==> config.mk <==
export PLATFORM = ihp-sg13g2
export DESIGN_NAME = timing_deserializer
export DESIGN_NICKNAME = d
export VERILOG_FILES = /design/src/rtl/timing_deserializer_pkg.sv /design/src/rtl/timing_deserializer_comma_detect.sv /design/src/rtl/timing_deserializer.sv
export SDC_FILE = /design/constraint.sdc
export NUM_CORES = 1
export LEC_CHECK = 0
export ABC_CLOCK_PERIOD_IN_PS = 1700
export BUFFER_PORTS_ARGS = -buffer_cell sg13g2_buf_2
export CORE_MARGIN = 25
export CORE_UTILIZATION = 59
export DETAILED_ROUTE_END_ITERATION = 10
export GPL_ROUTABILITY_DRIVEN = 0
export GPL_TIMING_DRIVEN = 0
export PLACE_DENSITY = 0.78
export SYNTH_ARGS = -nofsm -noshare
export SYNTH_HDL_FRONTEND = slang
export SYNTH_SLANG_ARGS = --single-unit
==> constraint.sdc <==
create_clock -name clk_ser -period 1.7 [get_ports clk_ser]
set_input_delay 0.255 -clock clk_ser [delete_from_list [all_inputs] [get_ports clk_ser]]
set_output_delay 0.255 -clock clk_ser [all_outputs]
set_load 0.05 [all_outputs]
==> src/rtl/timing_deserializer_pkg.sv <==
// ---------------------------------------------------------------------------
// timingPkg
//   Shared definitions for the timing link (serializer and deserializer):
//   word width, number of bit-pair cycles per word, the two K28.5 comma
//   encodings, the alignment FSM state type, and a comma-match helper.
// ---------------------------------------------------------------------------
package timingPkg;

  localparam int TIMING_WORD_W = 10;
  localparam int TIMING_PHASES = 5;

  localparam logic [TIMING_WORD_W-1:0] K28P5_RDN = 10'b0011111010;
  localparam logic [TIMING_WORD_W-1:0] K28P5_RDP = 10'b1100000101;

  typedef enum logic [1:0] {
    HUNT   = 2'd0,
    VERIFY = 2'd1,
    LOCKED = 2'd2
  } align_state_t;

  // True when the window holds K28.5 of either running disparity.
  function automatic logic is_k28p5(input logic [TIMING_WORD_W-1:0] w);
    return (w == K28P5_RDN) || (w == K28P5_RDP);
  endfunction

endpackage

==> src/rtl/timing_deserializer_comma_detect.sv <==
// ---------------------------------------------------------------------------
// timingCommaDetect
//   Purely combinational K28.5 detector for one 10-bit candidate window.
//   Ports:
//     i_window : candidate word, bit 9 is the earliest bit on the wire
//     hit      : window equals K28.5 (RD- or RD+)
// ---------------------------------------------------------------------------
module timingCommaDetect
  import timingPkg::*;
(
  input  logic [TIMING_WORD_W-1:0] i_window,
  output logic                     hit
);

  assign hit = is_k28p5(i_window);

endmodule

==> src/rtl/timing_deserializer.sv <==
// ---------------------------------------------------------------------------
// timing_deserializer
//   Rebuilds 10-bit timing words from the recovered bitstream delivered as
//   bit pairs, one pair per clk_ser cycle. Word alignment is found by K28.5
//   comma detection on two candidate windows (even / odd bit boundary) and
//   tracked by a HUNT -> VERIFY -> LOCKED state machine. While locked one
//   word is emitted every TIMING_PHASES cycles.
//
//   Parameters:
//     LOCK_COUNT   : consecutive aligned commas needed to lock (1..15)
//     UNLOCK_COUNT : mis-aligned commas while locked that force re-hunt (1..15)
//
//   Ports:
//     clk_ser     : bit-pair clock
//     reset       : synchronous, active-high
//     serInPair   : [1] earlier bit, [0] later bit
//     parOutWord  : recovered word, bit 9 first received; holds between strobes
//     parOutValid : one-cycle strobe qualifying parOutWord
//     locked      : alignment FSM is in LOCKED
//     isComma     : qualifies parOutValid; emitted word is K28.5
//     misalignCnt : saturating count of mis-aligned commas while locked,
//                   present only when TIMING_DESER_ERRCNT_EN is defined
//
//   Optional feature macro: TIMING_DESER_ERRCNT_EN
// ---------------------------------------------------------------------------
module timing_deserializer
  import timingPkg::*;
#(
  parameter int LOCK_COUNT   = 4,
  parameter int UNLOCK_COUNT = 4
)
(
  input  logic                     clk_ser,
  input  logic                     reset,
  input  logic [1:0]               serInPair,
  output logic [TIMING_WORD_W-1:0] parOutWord,
  output logic                     parOutValid,
  output logic                     locked,
  output logic                     isComma
`ifdef TIMING_DESER_ERRCNT_EN
  ,
  output logic [15:0]              misalignCnt
`endif
);

  localparam logic [3:0] LOCK_CNT   = 4'(LOCK_COUNT);
  localparam logic [3:0] UNLOCK_CNT = 4'(UNLOCK_COUNT);
  localparam logic [2:0] LAST_PHASE = 3'(TIMING_PHASES - 1);

  // -------------------------------------------------------------------------
  // Registers
  // -------------------------------------------------------------------------
  logic [11:0]              r_sr;
  align_state_t             r_state;
  logic                     r_sel;
  logic [2:0]               r_phase;
  logic [3:0]               r_good_cnt;
  logic [3:0]               r_bad_cnt;
  logic [TIMING_WORD_W-1:0] r_word;
  logic                     r_valid;
  logic                     r_locked;
  logic                     r_is_comma;

  // -------------------------------------------------------------------------
  // Next-state / combinational signals
  // -------------------------------------------------------------------------
  align_state_t             w_state_next;
  logic                     w_sel_next;
  logic [2:0]               w_phase_next;
  logic [3:0]               w_good_next;
  logic [3:0]               w_bad_next;
  logic                     w_emit;
  logic [TIMING_WORD_W-1:0] w_emit_word;
  logic                     w_emit_comma;

  logic [TIMING_WORD_W-1:0] w_win [2];
  logic [1:0]               w_hit;
  logic                     w_boundary;
  logic                     w_hit_sel;
  logic                     w_aligned;
  logic                     w_mis0;
  logic                     w_mis1;
  logic                     w_mis_any;
  logic                     w_mis_sel;
  logic                     w_hunt_sel;
  logic [3:0]               w_good_inc;
  logic [3:0]               w_bad_inc;
  logic                     w_unused_sr_msb;

  // Only bits [10:0] feed a window; the top bit is kept for a full 12-bit
  // history but never examined.
  assign w_unused_sr_msb = r_sr[11];

  // -------------------------------------------------------------------------
  // Bit-pair shift register: earlier bit enters first, so the newest bit
  // always sits at r_sr[0].
  // -------------------------------------------------------------------------
  always_ff @(posedge clk_ser) begin
    if (reset) begin
      r_sr <= '0;
    end else begin
      r_sr <= {r_sr[9:0], serInPair[1], serInPair[0]};
    end
  end

  // -------------------------------------------------------------------------
  // Candidate windows: gi=0 ends at the newest bit, gi=1 ends one bit
  // earlier (odd boundary).
  // -------------------------------------------------------------------------
  generate
    for (genvar gi = 0; gi < 2; gi++) begin : g_det
      assign w_win[gi] = r_sr[gi +: TIMING_WORD_W];
      timingCommaDetect u_comma_detect (
        .i_window (w_win[gi]),
        .hit      (w_hit[gi])
      );
    end
  endgenerate

  assign w_boundary = (r_phase == 3'd0);
  assign w_hit_sel  = w_hit[r_sel];
  assign w_aligned  = w_boundary && w_hit_sel;

  // A hit is mis-aligned unless it is in the selected window on a boundary.
  assign w_mis0     = w_hit[0] && !(w_boundary && (r_sel == 1'b0));
  assign w_mis1     = w_hit[1] && !(w_boundary && (r_sel == 1'b1));
  // A correctly aligned comma in the same cycle overrides any mis-aligned one.
  assign w_mis_any  = (w_mis0 || w_mis1) && !w_aligned;
  assign w_mis_sel  = w_mis0 ? 1'b0 : 1'b1;

  // Even window wins when both match at once.
  assign w_hunt_sel = w_hit[0] ? 1'b0 : 1'b1;

  assign w_good_inc = r_good_cnt + 4'd1;
  assign w_bad_inc  = r_bad_cnt + 4'd1;

  // -------------------------------------------------------------------------
  // Alignment FSM: next state, counters and word emission
  // -------------------------------------------------------------------------
  always_comb begin
    w_state_next = r_state;
    w_sel_next   = r_sel;
    w_phase_next = (r_phase == LAST_PHASE) ? 3'd0 : r_phase + 3'd1;
    w_good_next  = r_good_cnt;
    w_bad_next   = r_bad_cnt;
    w_emit       = 1'b0;
    w_emit_word  = w_win[r_sel];
    w_emit_comma = w_hit_sel;

    case (r_state)
      HUNT: begin
        if (w_hit[0] || w_hit[1]) begin
          // The comma cycle itself is boundary 0 of the new alignment.
          w_sel_next   = w_hunt_sel;
          w_phase_next = 3'd1;
          w_good_next  = 4'd1;
          if (LOCK_COUNT == 1) begin
            w_state_next = LOCKED;
            w_emit       = 1'b1;
            w_emit_word  = w_win[w_hunt_sel];
            w_emit_comma = 1'b1;
          end else begin
            w_state_next = VERIFY;
          end
        end
      end

      VERIFY: begin
        if (w_aligned) begin
          w_good_next = w_good_inc;
          if (w_good_inc >= LOCK_CNT) begin
            // The lock-declaring comma is emitted as the first word.
            w_state_next = LOCKED;
            w_emit       = 1'b1;
          end
        end else if (w_mis_any) begin
          w_sel_next   = w_mis_sel;
          w_phase_next = 3'd1;
          w_good_next  = 4'd1;
        end
      end

      LOCKED: begin
        w_emit = w_boundary;
        if (w_aligned) begin
          w_bad_next = 4'd0;
        end else if (w_mis_any) begin
          if (w_bad_inc >= UNLOCK_CNT) begin
            w_state_next = HUNT;
            w_bad_next   = 4'd0;
            w_good_next  = 4'd0;
          end else begin
            w_bad_next = w_bad_inc;
          end
        end
      end

      default: begin
        w_state_next = HUNT;
      end
    endcase
  end

  always_ff @(posedge clk_ser) begin
    if (reset) begin
      r_state    <= HUNT;
      r_sel      <= 1'b0;
      r_phase    <= 3'd0;
      r_good_cnt <= 4'd0;
      r_bad_cnt  <= 4'd0;
      r_word     <= '0;
      r_valid    <= 1'b0;
      r_locked   <= 1'b0;
      r_is_comma <= 1'b0;
    end else begin
      r_state    <= w_state_next;
      r_sel      <= w_sel_next;
      r_phase    <= w_phase_next;
      r_good_cnt <= w_good_next;
      r_bad_cnt  <= w_bad_next;
      r_valid    <= w_emit;
      r_locked   <= (w_state_next == LOCKED);
      r_is_comma <= w_emit && w_emit_comma;
      if (w_emit) begin
        r_word <= w_emit_word;
      end
    end
  end

  assign parOutWord  = r_word;
  assign parOutValid = r_valid;
  assign locked      = r_locked;
  assign isComma     = r_is_comma;

`ifdef TIMING_DESER_ERRCNT_EN
  // -------------------------------------------------------------------------
  // Saturating mis-aligned comma counter, cleared only by reset.
  // -------------------------------------------------------------------------
  logic [15:0] r_misalign_cnt;
  logic        w_mis_err;

  assign w_mis_err = (r_state == LOCKED) && w_mis_any;

  always_ff @(posedge clk_ser) begin
    if (reset) begin
      r_misalign_cnt <= 16'd0;
    end else if (w_mis_err && (r_misalign_cnt != 16'hFFFF)) begin
      r_misalign_cnt <= r_misalign_cnt + 16'd1;
    end
  end

  assign misalignCnt = r_misalign_cnt;
`endif

endmodule

# Word level (Yosys, flattened, before mapping)

Cells that the tools add are included.

Bits in registers: 38
Bits in latches: 0
RAM bits: 0
ROM bits: 0
Input bits: 4
Output and inout port bits: 13
Word-level logic and storage cells: 92
Memories: 0

$add $sub $neg: 3
Multiply operators: 0
Divide/modulo/power cells: 0
Magnitude comparators: 4
Eq/ne operators: 15
Shift operators: 0
Muxes and demuxes: 36
Bitwise operators: 2
Reduce and logical (&&, ||, !) cells: 22

Operators by type and width:

| kind                                                | number |
|---|---|
| two-way mux 4 bit                                   | 9 |
| two-way mux 10 bit                                  | 3 |
| == test 10 bit, second input constant               | 2 |
| == test 10 x 8 -> 1 bit, second input constant      | 2 |
| two-way mux 2 bit                                   | 6 |
| two-way mux 3 bit                                   | 4 |
| inequality test 2 bit, second input constant        | 6 |
| case mux 4 bit (3 select lines)                     | 1 |
| two-way mux 1 bit                                   | 9 |
| adder 4 x 1 -> 4 bit, second input constant         | 2 |
| >= comparator 4 x 3 -> 1 bit, second input constant | 2 |
| logical AND 1 bit                                   | 7 |
| case mux 2 bit (3 select lines)                     | 1 |
| case mux 3 bit (2 select lines)                     | 1 |
| AND reduction 6 bit                                 | 1 |
| == test 2 bit, second input constant                | 2 |
| logical OR 1 bit                                    | 4 |
| case mux 1 bit (2 select lines)                     | 2 |
| AND reduction 4 bit                                 | 1 |
| nonzero test 2 bit                                  | 2 |
| adder 3 x 1 -> 3 bit, second input constant         | 1 |
| == test 3 bit, second input constant                | 1 |
| zero test 1 bit                                     | 3 |
| zero test 3 bit                                     | 1 |
| other kinds (9)                                     | 9 |

# Logic depth before layout (Yosys ltp)

Gate-level depths: netlist of the first run.

Depth in word-level cells: 11
Mapped depth: 7
Gate-level depth less buffers: 6

# By module

From an unflattened synthesis of the first run, not the netlist that was laid out.

Cells, all modules: 250
Area total of the unflattened synthesis: 3898.7 um^2

By module, submodules not included:

| module              | times used | cells each | area each (um^2) | sequential area each (um^2) |
|---|---|---|---|---|
| timing_deserializer | 1          | 228        | 3652.0           | 1714.6 |
| timingCommaDetect   | 2          | 11         | 123.4            | 0.0 |

# Least setup slack after synthesis of the first run

Ideal clock, no wire load.

Path type: reg-to-reg
Start: register r_sr[8]
End: register r_word[7], in the netlist parOutWord[7]
Setup time: 122 ps
Data arrival time: 1129 ps
Required time: 1578 ps
Path slack: 449 ps
Stages on the path, launching flop included: 8
Buffers on the path: 1
Clock period less this slack: 1251 ps
Cells stage by stage: dfrbpq_1 > nor2_1 > and4_1 > a221oi_1 > nor3_2 > o21ai_1 > buf_4 > mux2_1

Word-level cells in the longest chain between the ends: 7
Elaborated cells between the ends (all ways): 14
Those cells by class: 4 x eq/ne; 7 x mux; 3 x reduce/logical

Ends and longest elaborated chain:

| item                                                      | RTL line                      | source |
|---|---|---|
| start: declaration                                        | timing_deserializer.sv:53     | `logic [11:0] r_sr;` |
| start signal: assignment                                  | timing_deserializer.sv:102    | `r_sr <= {r_sr[9:0], serInPair[1], serInPair[0]};` |
| == test 10 x 8 -> 1 bit or == test 10 bit (tied branches) | timing_deserializer_pkg.sv:23 | `return (w == K28P5_RDN) \|\| (w == K28P5_RDP);` |
| logical OR 1 bit                                          | timing_deserializer_pkg.sv:23 |  |
| two-way mux 1 bit (not written as such) (2 in series)     | timing_deserializer.sv:121    | `assign w_hit_sel = w_hit[r_sel];` |
| logical AND 1 bit                                         | timing_deserializer.sv:122    | `assign w_aligned = w_boundary && w_hit_sel;` |
| two-way mux 1 bit                                         | timing_deserializer.sv:169    | `if (w_aligned) begin` |
| case mux 1 bit (2 select lines)                           | timing_deserializer.sv:150    | `case (r_state)` |
| end signal: assignment                                    | timing_deserializer.sv:225    | `r_word <= w_emit_word;` |
| end: declaration                                          | timing_deserializer.sv:59     | `logic [TIMING_WORD_W-1:0] r_word;` |

Several ways; a longest one is shown, not always the timed one. The select of a mux whose other input is x is not followed.
A chain may end at the register's enable or synchronous reset.

# Worst setup path in the final report of the first run

Start: register r_sr[1]
End: register r_word[0], in the netlist parOutWord[0]

Same word-level chain as after synthesis.

==> results of run 1 <==
worst min-delay path by stage:
| stage | from | endpoint | slack (ns) |
|---|---|---|---|
| floorplan | r_bad_cnt[0] | r_bad_cnt[0] | 0.29 |
| CTS | serInPair[0] | r_sr[0] | 0.17 |
| global placement | r_sr[5] | r_sr[7] | 0.32 |
| finish | serInPair[0] | r_sr[0] | 0.18 |
| detailed placement | r_bad_cnt[1] | r_bad_cnt[1] | 0.32 |
| global route | serInPair[0] | r_sr[0] | 0.16 |
placed cells by master, fill, tap and decap left out, drive strengths merged, types with 4 or more instances in the layout:
cell / synthesis / routed
and2: 6 / 6
a21o: 6 / 6
a21oi: 21 / 21
nand4: 4 / 4
a22oi: 4 / 4
mux2: 10 / 10
nand2: 32 / 32
nor2: 10 / 10
nor2b: 25 / 25
inv: 7 / 12
tiehi: 1 / 35
buf: 7 / 45
o21ai: 6 / 6
and3: 4 / 4
dfrbpq: 35 / 35
nor3: 6 / 6
nand3: 6 / 6
a221oi: 6 / 6
layout make-up:
cell class / count / area, µm² / area share (%)
flip-flops and latches: 35 / 1710 / 40.6
plain buffers: 9 / 94.3 / 2.24
inverters: 7 / 38.1 / 0.903
clock buffers: 9 / 131 / 3.10
clock inverters: 5 / 27.2 / 0.645
tie cells: 35 / 254 / 6.02
multi-input cells: 166 / 1720 / 40.7
repair buffers: 29 / 243 / 5.76
worst register-to-register path, stage delays in order, from the launching register on:
cell      delay (ns)
dfrbpq_1        0.19
buf_1           0.17
nor2_1          0.10
and4_1          0.14
a221oi_1        0.15
buf_2           0.13
nor3_2          0.04
o21ai_1         0.11
buf_4           0.13
buf_2           0.14
mux2_1          0.18
what timing repair did:
item                       CTS  global route
gates resized for setup      0             2
setup buffers                2             1
setup endpoints to repair    8             9
pin swaps                    2             2
power by group:
group | total, µW | switching [µW] | internal, µW
registers | 1140 | 11.6 | 1130
clock network | 393 | 190 | 202
logic | 76.7 | 46.8 | 29.8
through the flow:
| step | area (µm²) | utilization (%) | cells | total power (µW) |
|---|---|---|---|---|
| after CTS | 4210 | 72.0 | 294 | 1620 |
| after global routing | 4220 | 72.2 | 295 | 1670 |
| final | 4220 | 72.2 | 295 | 1610 |
| after global placement | 3950 | 67.7 | 267 | 1220 |
| after detailed placement | 4030 | 69.0 | 278 | 1230 |
| after floorplan | 3820 | - | 252 | 1210 |
per-layer routing:
layer	track usage (%)	vias to the layer above	part of all wire, %
Metal5	0	-	0
Metal3	8.51	48	47
Metal4	0	0	3.9
Metal1	-	909	-
Metal2	13.4	769	49
cell families (layout without fill, tap and decap cells):
logic type             count (synthesis)  in the layout  share of synthesized area (%)
AO/OA/AOI/OAI                         43             43                           12.6
XOR/XNOR                               2              2                          0.813
buffers and inverters                 16             59                           3.71
flip-flops                            35             35                           48.0
multiplexers                          10             10                           5.08
other                                  1             35                          0.203
AND/OR/NAND/NOR                      111            111                           29.5
state kept, by name, summed over array words and instances (netlist names):
name and count:
parOutValid 1, r_good_cnt 4, r_sr 11, parOutWord 10, r_state 2, isComma 1, r_bad_cnt 2, r_sel 1
r_phase 3
==> flow_summary.toml, run 1 <==
[sta]
hold_viol = 0
setup_viol_count_final = 0
fin_crit_sh_pct = 94.0
setup_slack_ns = 0.102
skew_ns = 0.00518
fanout_violations = 0
clock.fmax_mhz = 626
slew_headroom_pct = 89.4
whs_ns = 0.180
max_slew.worst_pin.slew_ns = 0.265
layout_min_cycle_time_ns = 1.60
timing_max_transition_violations_final = 0
tns_ns = 0

[route]
wl_metal4_um = 232
metal2_length_um = 2900
via_per_inst = 5.85
wl_final_um = 5880
drt_iter0_drc = 118
num_vias = 1726
metal3WireLength_um = 2750
detail_route.wl_per_cell_um = 19.9
drt.antenna.violating_nets = 0
first_drt_pass_iteration_count = 4
detail_route.drc_violations = 0

[critical_path]
cp_slowest_stage_delay_ns = 0.19
critical_path_buf_inv_count = 4
worst_setup_path_startpoint = "r_sr[1]"
cp_top_family = "buffers and inverters"
arrival_time_reported_for_the_critical_path_endpoint_ns = 1.70
critical_path_depth = 10
r2r_path_end = "parOutWord[0]"
critical_path.cell_chain = "buf_1 > nor2_1 > and4_1 > a221oi_1 > buf_2 > nor3_2 > o21ai_1 > buf_4 > buf_2 > mux2_1"
r2r-start = "r_sr[1]"
start_kind = "flip-flop"
worst_path_max_delay_cell = "dfrbpq_1"
r2r_setup_slack_ns = 0.10
timing.critical_path.required_ns = 1.80
crit_end = "parOutWord[0]"
crit_path_end_kind = "flip-flop"
timing.setup.critical_path_class = "reg -> reg"
length_in_cells_of_the_worst_reg_to_reg_path = 10
critPathMaxFanout = 8
cp_common_cell = "buf_2"

[place]
dp_hpwl_um = 4470
dp_worst_setup_slack_ns = -0.0684
placement.io_buffers = 15

[synthesis]
ys_dominant_reg_cell = "dfrbpq_1"
ys_ff_latch = 35
synth_seq_area_share_pct = 48.0
synthDominantAreaCellType = "dfrbpq_1"
count_leader_synth = "dfrbpq_1"
synthesis.area_per_instance_um2 = 16.4
yosys.cell_types.count = 32
number_of_instances_in_the_synthesized_netlist = 218
ys_top_cells_by_area = "dfrbpq_1 (48%), nand2_1 (6.5%), nor2b_1 (5.8%), a21oi_1 (5.3%), mux2_1 (5.1%)"
synth_area_um2 = 3570
synth_top_cell_area_share_pct = 48.0
synth_commonest_cells = "dfrbpq_1 (35), nand2_1 (32), nor2b_1 (23)"
synth_warnings = 1

[cts]
cts_hold_buffers = 0
max-clock-path-buffers = 2
clk_root_buffer_cell = "buf_4"
clock_sink_count = 35
worst_skew_pair.late_latency_ns = 0.22
cts_inserted_buffers = 9
worst_setup_hold_path_clk_slew_ns = 0.04
cts_max_level = 3
tritoncts = "built"

[status]
outcome = "finished, final reports clean"

[floorplan]
core-area_um2 = 5840
rows = 20
die_area_um2 = 16300
floorplan.die.height_um = 128
initial_core_util_pct = 61.1
number_of_tap_instances = 0
floorplan.io_pins = 17
die_w_um = 128

[run]
max-cap-violations = 0

[global_route]
grt_start_max_net_pins = 9
global_route.usage.total_pct = 5.33
total_overflow_reported_by_the_global_router = 0
grt_antenna_before_repair = 0
first_global_vias = 1734
grt_first_pass_wirelength_um = 9680

[power_and_ir_drop]
irDropWorstVdd_mv = 3.45
power.density_nw_per_um2 = 382
power.leakage_uw = 0.117

[final_layout]
syn_to_final_growth_pct = 18.1
nets = 296
drive_above_1_share_pct = 12.5
antenna-diode-count = 0
layout.filler_cells = 286

[hold_path]
min-delay-path-class = "in -> reg"
worst_hold_path.num_cells = 2
Power figures use the tool's default switching activity.
==> run 2, diff against run 1 <==
--- a/config.mk
+++ b/config.mk
@@ -16,3 +16,4 @@
 export SYNTH_ARGS = -nofsm -noshare
 export SYNTH_HDL_FRONTEND = slang
+export SYNTH_HIERARCHICAL = 1
 export SYNTH_SLANG_ARGS = --single-unit
==> constraint.sdc (replaced) <==
create_clock -name clk_ser -period 1.7 [get_ports clk_ser]
set_input_delay 0.34 -clock clk_ser [delete_from_list [all_inputs] [get_ports clk_ser]]
set_output_delay 0.34 -clock clk_ser [all_outputs]
set_load 0.05 [all_outputs]
==> run 2 against run 1 <==
Worst setup slack worse by 0.023 ns. First-iteration DRC count grew 33%. Critical path type unchanged. Final cell count is 14% higher. Clock skew hardly changed. Largest power group unchanged. Sequential cell count did not move. Via count rose by 15%. Wire length increased by 24%. Count of clock-buffer cells in the layout did not move. Highest routed layer unchanged. Total power grew 3.7%.
==> flow_summary.toml, run 2 <==
[synthesis]
count_leader_synth = "dfrbpq_1"
number_of_instances_in_the_synthesized_netlist = 250
synthDominantAreaCellType = "dfrbpq_1"
ys_dominant_reg_cell = "dfrbpq_1"
synth_area_um2 = 3900
synth_top_cell_area_share_pct = 44.0
synth_commonest_cells = "dfrbpq_1 (35), o21ai_1 (24), and2_1 (21), nor2b_1 (21), nand3_1 (16)"
synth_seq_area_share_pct = 44.0
ys_top_cells_by_area = "dfrbpq_1 (44%), o21ai_1 (5.6%), and2_1 (4.9%), nor2b_1 (4.9%), mux2_1 (4.7%)"
yosys.cell_types.count = 30
synthesis.area_per_instance_um2 = 15.6
ys_ff_latch = 35
synth_warnings = 5

[place]
dp_hpwl_um = 5620
placement.io_buffers = 15
dp_cells = 315

[route]
detail_route.drc_violations = 0
via_per_inst = 5.91
num_vias = 1980
drt.antenna.violating_nets = 0
wl_final_um = 7280
drt_iter0_drc = 157
first_drt_pass_iteration_count = 4
detail_route.wl_per_cell_um = 21.7

[hold_path]
min-delay-path-class = "in -> reg"
worst_hold_startpoint = "serInPair[0]"
worst_hold_path.endpoint = "r_sr[0]"
worst_hold_path.num_cells = 2

[critical_path]
start_kind = "flip-flop"
timing.setup.critical_path_class = "reg -> reg"
r2r_setup_slack_ns = 0.08
timing.critical_path.required_ns = 1.79
r2r-start = "r_sr[4]"
arrival_time_reported_for_the_critical_path_endpoint_ns = 1.71
r2r_path_end = "parOutWord[9]"
crit_path_end_kind = "flip-flop"
critPathMaxFanout = 8
length_in_cells_of_the_worst_reg_to_reg_path = 9

[final_layout]
multi_input_area_um2 = 1970
seq_area_um2 = 1720
syn_to_final_growth_pct = 18.1
mostFrequentLayoutCell = "tiehi"
drive_above_1_share_pct = 15.2
largest_reg_flops = 11
antenna-diode-count = 0
nets = 336
final-instance-count-excl-fill = 335
layout.filler_cells = 321
largest_register = "r_sr"
most-common-layout-cells = "tiehi (35), dfrbpq_1 (31), buf_1 (30)"

[status]
outcome = "finished, final reports clean"

[floorplan]
die_area_um2 = 17200
number_of_tap_instances = 0
die_w_um = 131
floorplan.io_pins = 17
floorplan.die.height_um = 131
initial_core_util_pct = 60.9
rows = 21
core-area_um2 = 6400

[power_and_ir_drop]
switching_component_of_the_power_uw = 285
irDropWorstVdd_mv = 6.22
sw_ratio_pct = 17.1
clkPwrFrac_pct = 23.9
power.leakage_uw = 0.132
power.share.sequential_pct = 68.6
power_report.internal_total_uw = 1390
combinationalPowerShare_pct = 7.5
power.density_nw_per_um2 = 363

[sta]
hold_viol = 0
clock.fmax_mhz = 617
fin_crit_sh_pct = 95.3
skew_ns = 0.00469
max_slew.worst_pin.slew_ns = 0.223
setup_viol_count_final = 0
layout_min_cycle_time_ns = 1.62
whs_ns = 0.266
timing_max_transition_violations_final = 0
slew_headroom_pct = 91.1
fanout_violations = 0

[global_route]
grt_first_pass_wirelength_um = 12100
grt_antenna_before_repair = 0
grt_start_max_net_pins = 9
global_route.usage.total_pct = 6.12
first_global_vias = 2011
total_overflow_reported_by_the_global_router = 0

[cts]
max-clock-path-buffers = 2
clk_root_buffer_cell = "buf_4"
clock_sink_count = 35
tritoncts = "built"
cts_hold_buffers = 0
cts_max_level = 3
worst_setup_hold_path_clk_slew_ns = 0.04
cts_inserted_buffers = 9
worst_skew_pair.late_latency_ns = 0.22

[run]
max-cap-violations = 0
run 2: cell types whose count changed after synthesis, sizes merged, moves of 7 or more:
cell,change
a22oi,+7
nand3,+10
o21ai,+18
and2,+15
a21oi,-14
nor3,+11
nand3b,+8
nand2,-22
buf,+9
run 2: kinds of logic (layout without fill, tap and decap cells):
family                    Yosys count  in the layout  synth area share (%)
and+or+nand+nor                   132            132                  33.3
AOI/OAI and AO/OA                  45             45                  11.3
DFF                                35             35                  44.0
buffers and inverters              24             75                  5.35
muxes                              11             11                  5.17
xor gates and xnor gates            2              2                 0.745
other                               1             35                 0.186
run 2: power by group through the flow:
stage	sequential (µW)	combinational, µW	clock [µW]
3_5_place_dp	1160	122	0
4_1_cts	1150	123	409
5_1_grt	1150	141	445
2_1_floorplan	1150	89.6	0
6_report	1150	126	398
3_3_place_gp	1160	110	0
run 2: area by class of cell:
| type | count | area share [%] |
|---|---|---|
| Buffer | 16 | 3.58 |
| Clock buffer | 9 | 2.84 |
| Clock inverter | 5 | 0.591 |
| Inverter | 8 | 0.945 |
| Multi-Input combinational cell | 190 | 42.7 |
| Sequential cell | 35 | 37.4 |
| Tie cell | 35 | 5.51 |
| Timing Repair Buffer | 37 | 6.42 |
run 2: stage by stage:
step                util, %  instance area (µm²)  TNS (ns)  setup slack, ns  total power, µW
floorplan                 -                 4150         0            0.376             1240
CTS                    71.3                 4560         0           0.0131             1680
detailed placement     68.7                 4400   -0.0187          -0.0134             1280
global route           72.0                 4610  -0.00566         -0.00566             1730
global placement       66.9                 4280         0            0.157             1270
finish                 72.0                 4610         0           0.0794             1670
run 2: worst max-delay path by stage:
| stage | from | endpoint | slack (ns) |
|---|---|---|---|
| after floorplan | r_sr[5] | parOutWord[8] | 0.38 |
| after global placement | r_sr[4] | parOutWord[3] | 0.16 |
| after detailed placement | r_sr[4] | parOutWord[9] | -0.01 |
| after CTS | r_sr[4] | parOutWord[9] | 0.01 |
| after global routing | r_sr[4] | parOutWord[6] | -0.006 |
| final | r_sr[4] | parOutWord[9] | 0.08 |
run 2: critical path: stages, from the launching register on:
cell and delay (ns):
dfrbpq_1 0.26, nor2_2 0.08, nand4_1 0.12, o21ai_1 0.18
mux2_2 0.18, nand3_1 0.13, buf_2 0.13, buf_1 0.16
o21ai_1 0.12, nand3b_1 0.12
run 2: what timing repair did:
action | in CTS | in global routing
setup buffers | 1 | 5
endpoints found under the setup margin | 3 | 10
pin swaps | 1 | 2
resized for setup | 0 | 4
run 2: routing by layer:
layer / part of all wire (%) / routed length [µm] / GRT usage [%]
Metal2: 52 / 3820 / 16.1
Metal3: 42 / 3080 / 9.16
Metal4: 5.1 / 375 / 0
Metal5: 0 / 0 / 0
==> run 3, diff against run 2 <==
RECOVER_POWER = 100   (was default)
==> run 3 against run 2 <==
Total power about the same. Clock skew about the same. Worst hold slack about the same. Clock power about the same. Register-to-register slack about the same. Combinational power about the same. Sequential share of layout area increased by 0.21 points. Via count unchanged. Critical path type unchanged. Critical endpoint unchanged. Highest routed layer unchanged.
==> flow_summary.toml, run 3 (same netlist as run 2, synthesis figures left out) <==
[cts]
max-clock-path-buffers = 2
cts_hold_buffers = 0
worst_setup_hold_path_clk_slew_ns = 0.04
clk_root_buffer_cell = "buf_4"
worst_skew_pair.late_latency_ns = 0.22
clock_sink_count = 35
tritoncts = "built"
cts_inserted_buffers = 9
cts_max_level = 3

[floorplan]
core-area_um2 = 6400
die_area_um2 = 17200
number_of_tap_instances = 0
rows = 21
die_w_um = 131
initial_core_util_pct = 60.9
floorplan.die.height_um = 131
floorplan.io_pins = 17

[route]
num_vias = 1980
wl_final_um = 7240
detail_route.drc_violations = 0
detail_route.wl_per_cell_um = 21.6
drt_iter0_drc = 159
via_per_inst = 5.91
drt.antenna.violating_nets = 0
first_drt_pass_iteration_count = 4

[global_route]
grt_antenna_before_repair = 0
first_global_vias = 2011
global_route.usage.total_pct = 6.12
grt_start_max_net_pins = 9
grt_first_pass_wirelength_um = 12100
total_overflow_reported_by_the_global_router = 0

[sta]
fin_crit_sh_pct = 95.0
setup_slack_ns = 0.0849
slew_headroom_pct = 91.0
hold_viol = 0
clock.fmax_mhz = 619
layout_min_cycle_time_ns = 1.62
max_slew.worst_pin.slew_ns = 0.226
skew_ns = 0.00477
tns_ns = 0
timing_max_transition_violations_final = 0
setup_viol_count_final = 0
fanout_violations = 0

[critical_path]
crit_path_end_kind = "flip-flop"
arrival_time_reported_for_the_critical_path_endpoint_ns = 1.71
r2r_path_end = "parOutWord[9]"
critical_path.cell_chain = "nor2_2 > nand4_1 > o21ai_1 > mux2_2 > nand3_1 > buf_2 > buf_1 > o21ai_1 > nand3b_1"
r2r_setup_slack_ns = 0.08
timing.setup.critical_path_class = "reg -> reg"
critPathMaxFanout = 8
length_in_cells_of_the_worst_reg_to_reg_path = 9
r2r-start = "r_sr[4]"
timing.critical_path.required_ns = 1.79
cp_slowest_stage_delay_ns = 0.26
worst_path_max_delay_cell = "dfrbpq_1"
start_kind = "flip-flop"
cp_common_cell = "o21ai_1"

[final_layout]
drive_above_1_share_pct = 11.0
largest_reg_flops = 11
final_instance_area_um2 = 4580
nets = 336
largest_register = "r_sr"
mostFrequentLayoutCell = "buf_1"
postLayoutCoreUtil_pct = 71.6
syn_to_final_growth_pct = 17.5
most-common-layout-cells = "buf_1 (44), tiehi (35), dfrbpq_1 (31)"
antenna-diode-count = 0

[power_and_ir_drop]
power.density_nw_per_um2 = 365
power.leakage_uw = 0.130
irDropWorstVdd_mv = 6.22

[hold_path]
worst_hold_path.endpoint = "r_sr[0]"
min-delay-path-class = "in -> reg"
worst_hold_path.num_cells = 2
worst_hold_startpoint = "serInPair[0]"

[place]
dp_worst_setup_slack_ns = -0.0134
placement.io_buffers = 15
dp_hpwl_um = 5620
post_placement_cell_area_um2 = 4400

[status]
outcome = "finished, final reports clean"

[run]
max-cap-violations = 0
## run 3: changes by cell type in the layout (fill, tap and decap cells not counted)
cell and delta:
buf_1 +14, buf_2 -14
## run 3: timing repair
action,4_1_cts,5_1_grt
resized for setup,0,4
setup endpoints to repair,3,10
pin swaps,1,2
cloned,0,0
endpoints found under the hold margin,0,0
setup buffers,1,5
## run 3: metal layers
layer,GRT usage [%],wire [µm],up-vias
Metal1,-,-,1037
Metal2,16.1,3740,879
Metal3,9.16,3050,64
Metal4,0,450,0
Metal5,0,0,-
## run 3: where the power goes
group / switching (µW) / internal (µW) / total, µW
combinational: 73.2 / 52.8 / 126
clock: 196 / 202 / 399
sequential: 16.0 / 1130 / 1150
## run 3: how the worst max path moves through the flow
| stage | cells after the start | endpoint | startpoint | slack (ns) |
|---|---|---|---|---|
| global placement | 8 | parOutWord[3] | r_sr[4] | 0.16 |
| detailed placement | 9 | parOutWord[9] | r_sr[4] | -0.01 |
| CTS | 9 | parOutWord[9] | r_sr[4] | 0.01 |
| floorplan | 9 | parOutWord[8] | r_sr[5] | 0.38 |
| global route | 9 | parOutWord[6] | r_sr[4] | -0.006 |
| finish | 9 | parOutWord[9] | r_sr[4] | 0.08 |
## run 3: critical path, delay by kind of cell (launching register included)
family | cells | cell delay, ns
buffers and inverters | 2 | 0.29
AND/OR/NAND/NOR | 4 | 0.45
multiplexers | 1 | 0.18
AO/OA/AOI/OAI | 2 | 0.30
flip-flops | 1 | 0.26
## run 3: per-stage QoR
stage               hold slack, ns  total power (µW)  cells
floorplan                    0.289              1240    284
global placement             0.318              1270    299
detailed placement           0.320              1280    315
global route                 0.244              1730    335
CTS                          0.258              1680    330
finish                       0.266              1670    335
## run 3: area by class of cell
| class | count | area (µm²) |
|---|---|---|
| plain buffers | 16 | 163 |
| clock inverters | 5 | 27.2 |
| repair buffers | 37 | 272 |
| fillers | 328 | 1820 |
| flip-flops and latches | 35 | 1720 |
| clock buffers | 9 | 131 |
| multi-input cells | 190 | 1970 |
| inverters | 8 | 43.5 |
| tie cells | 35 | 254 |
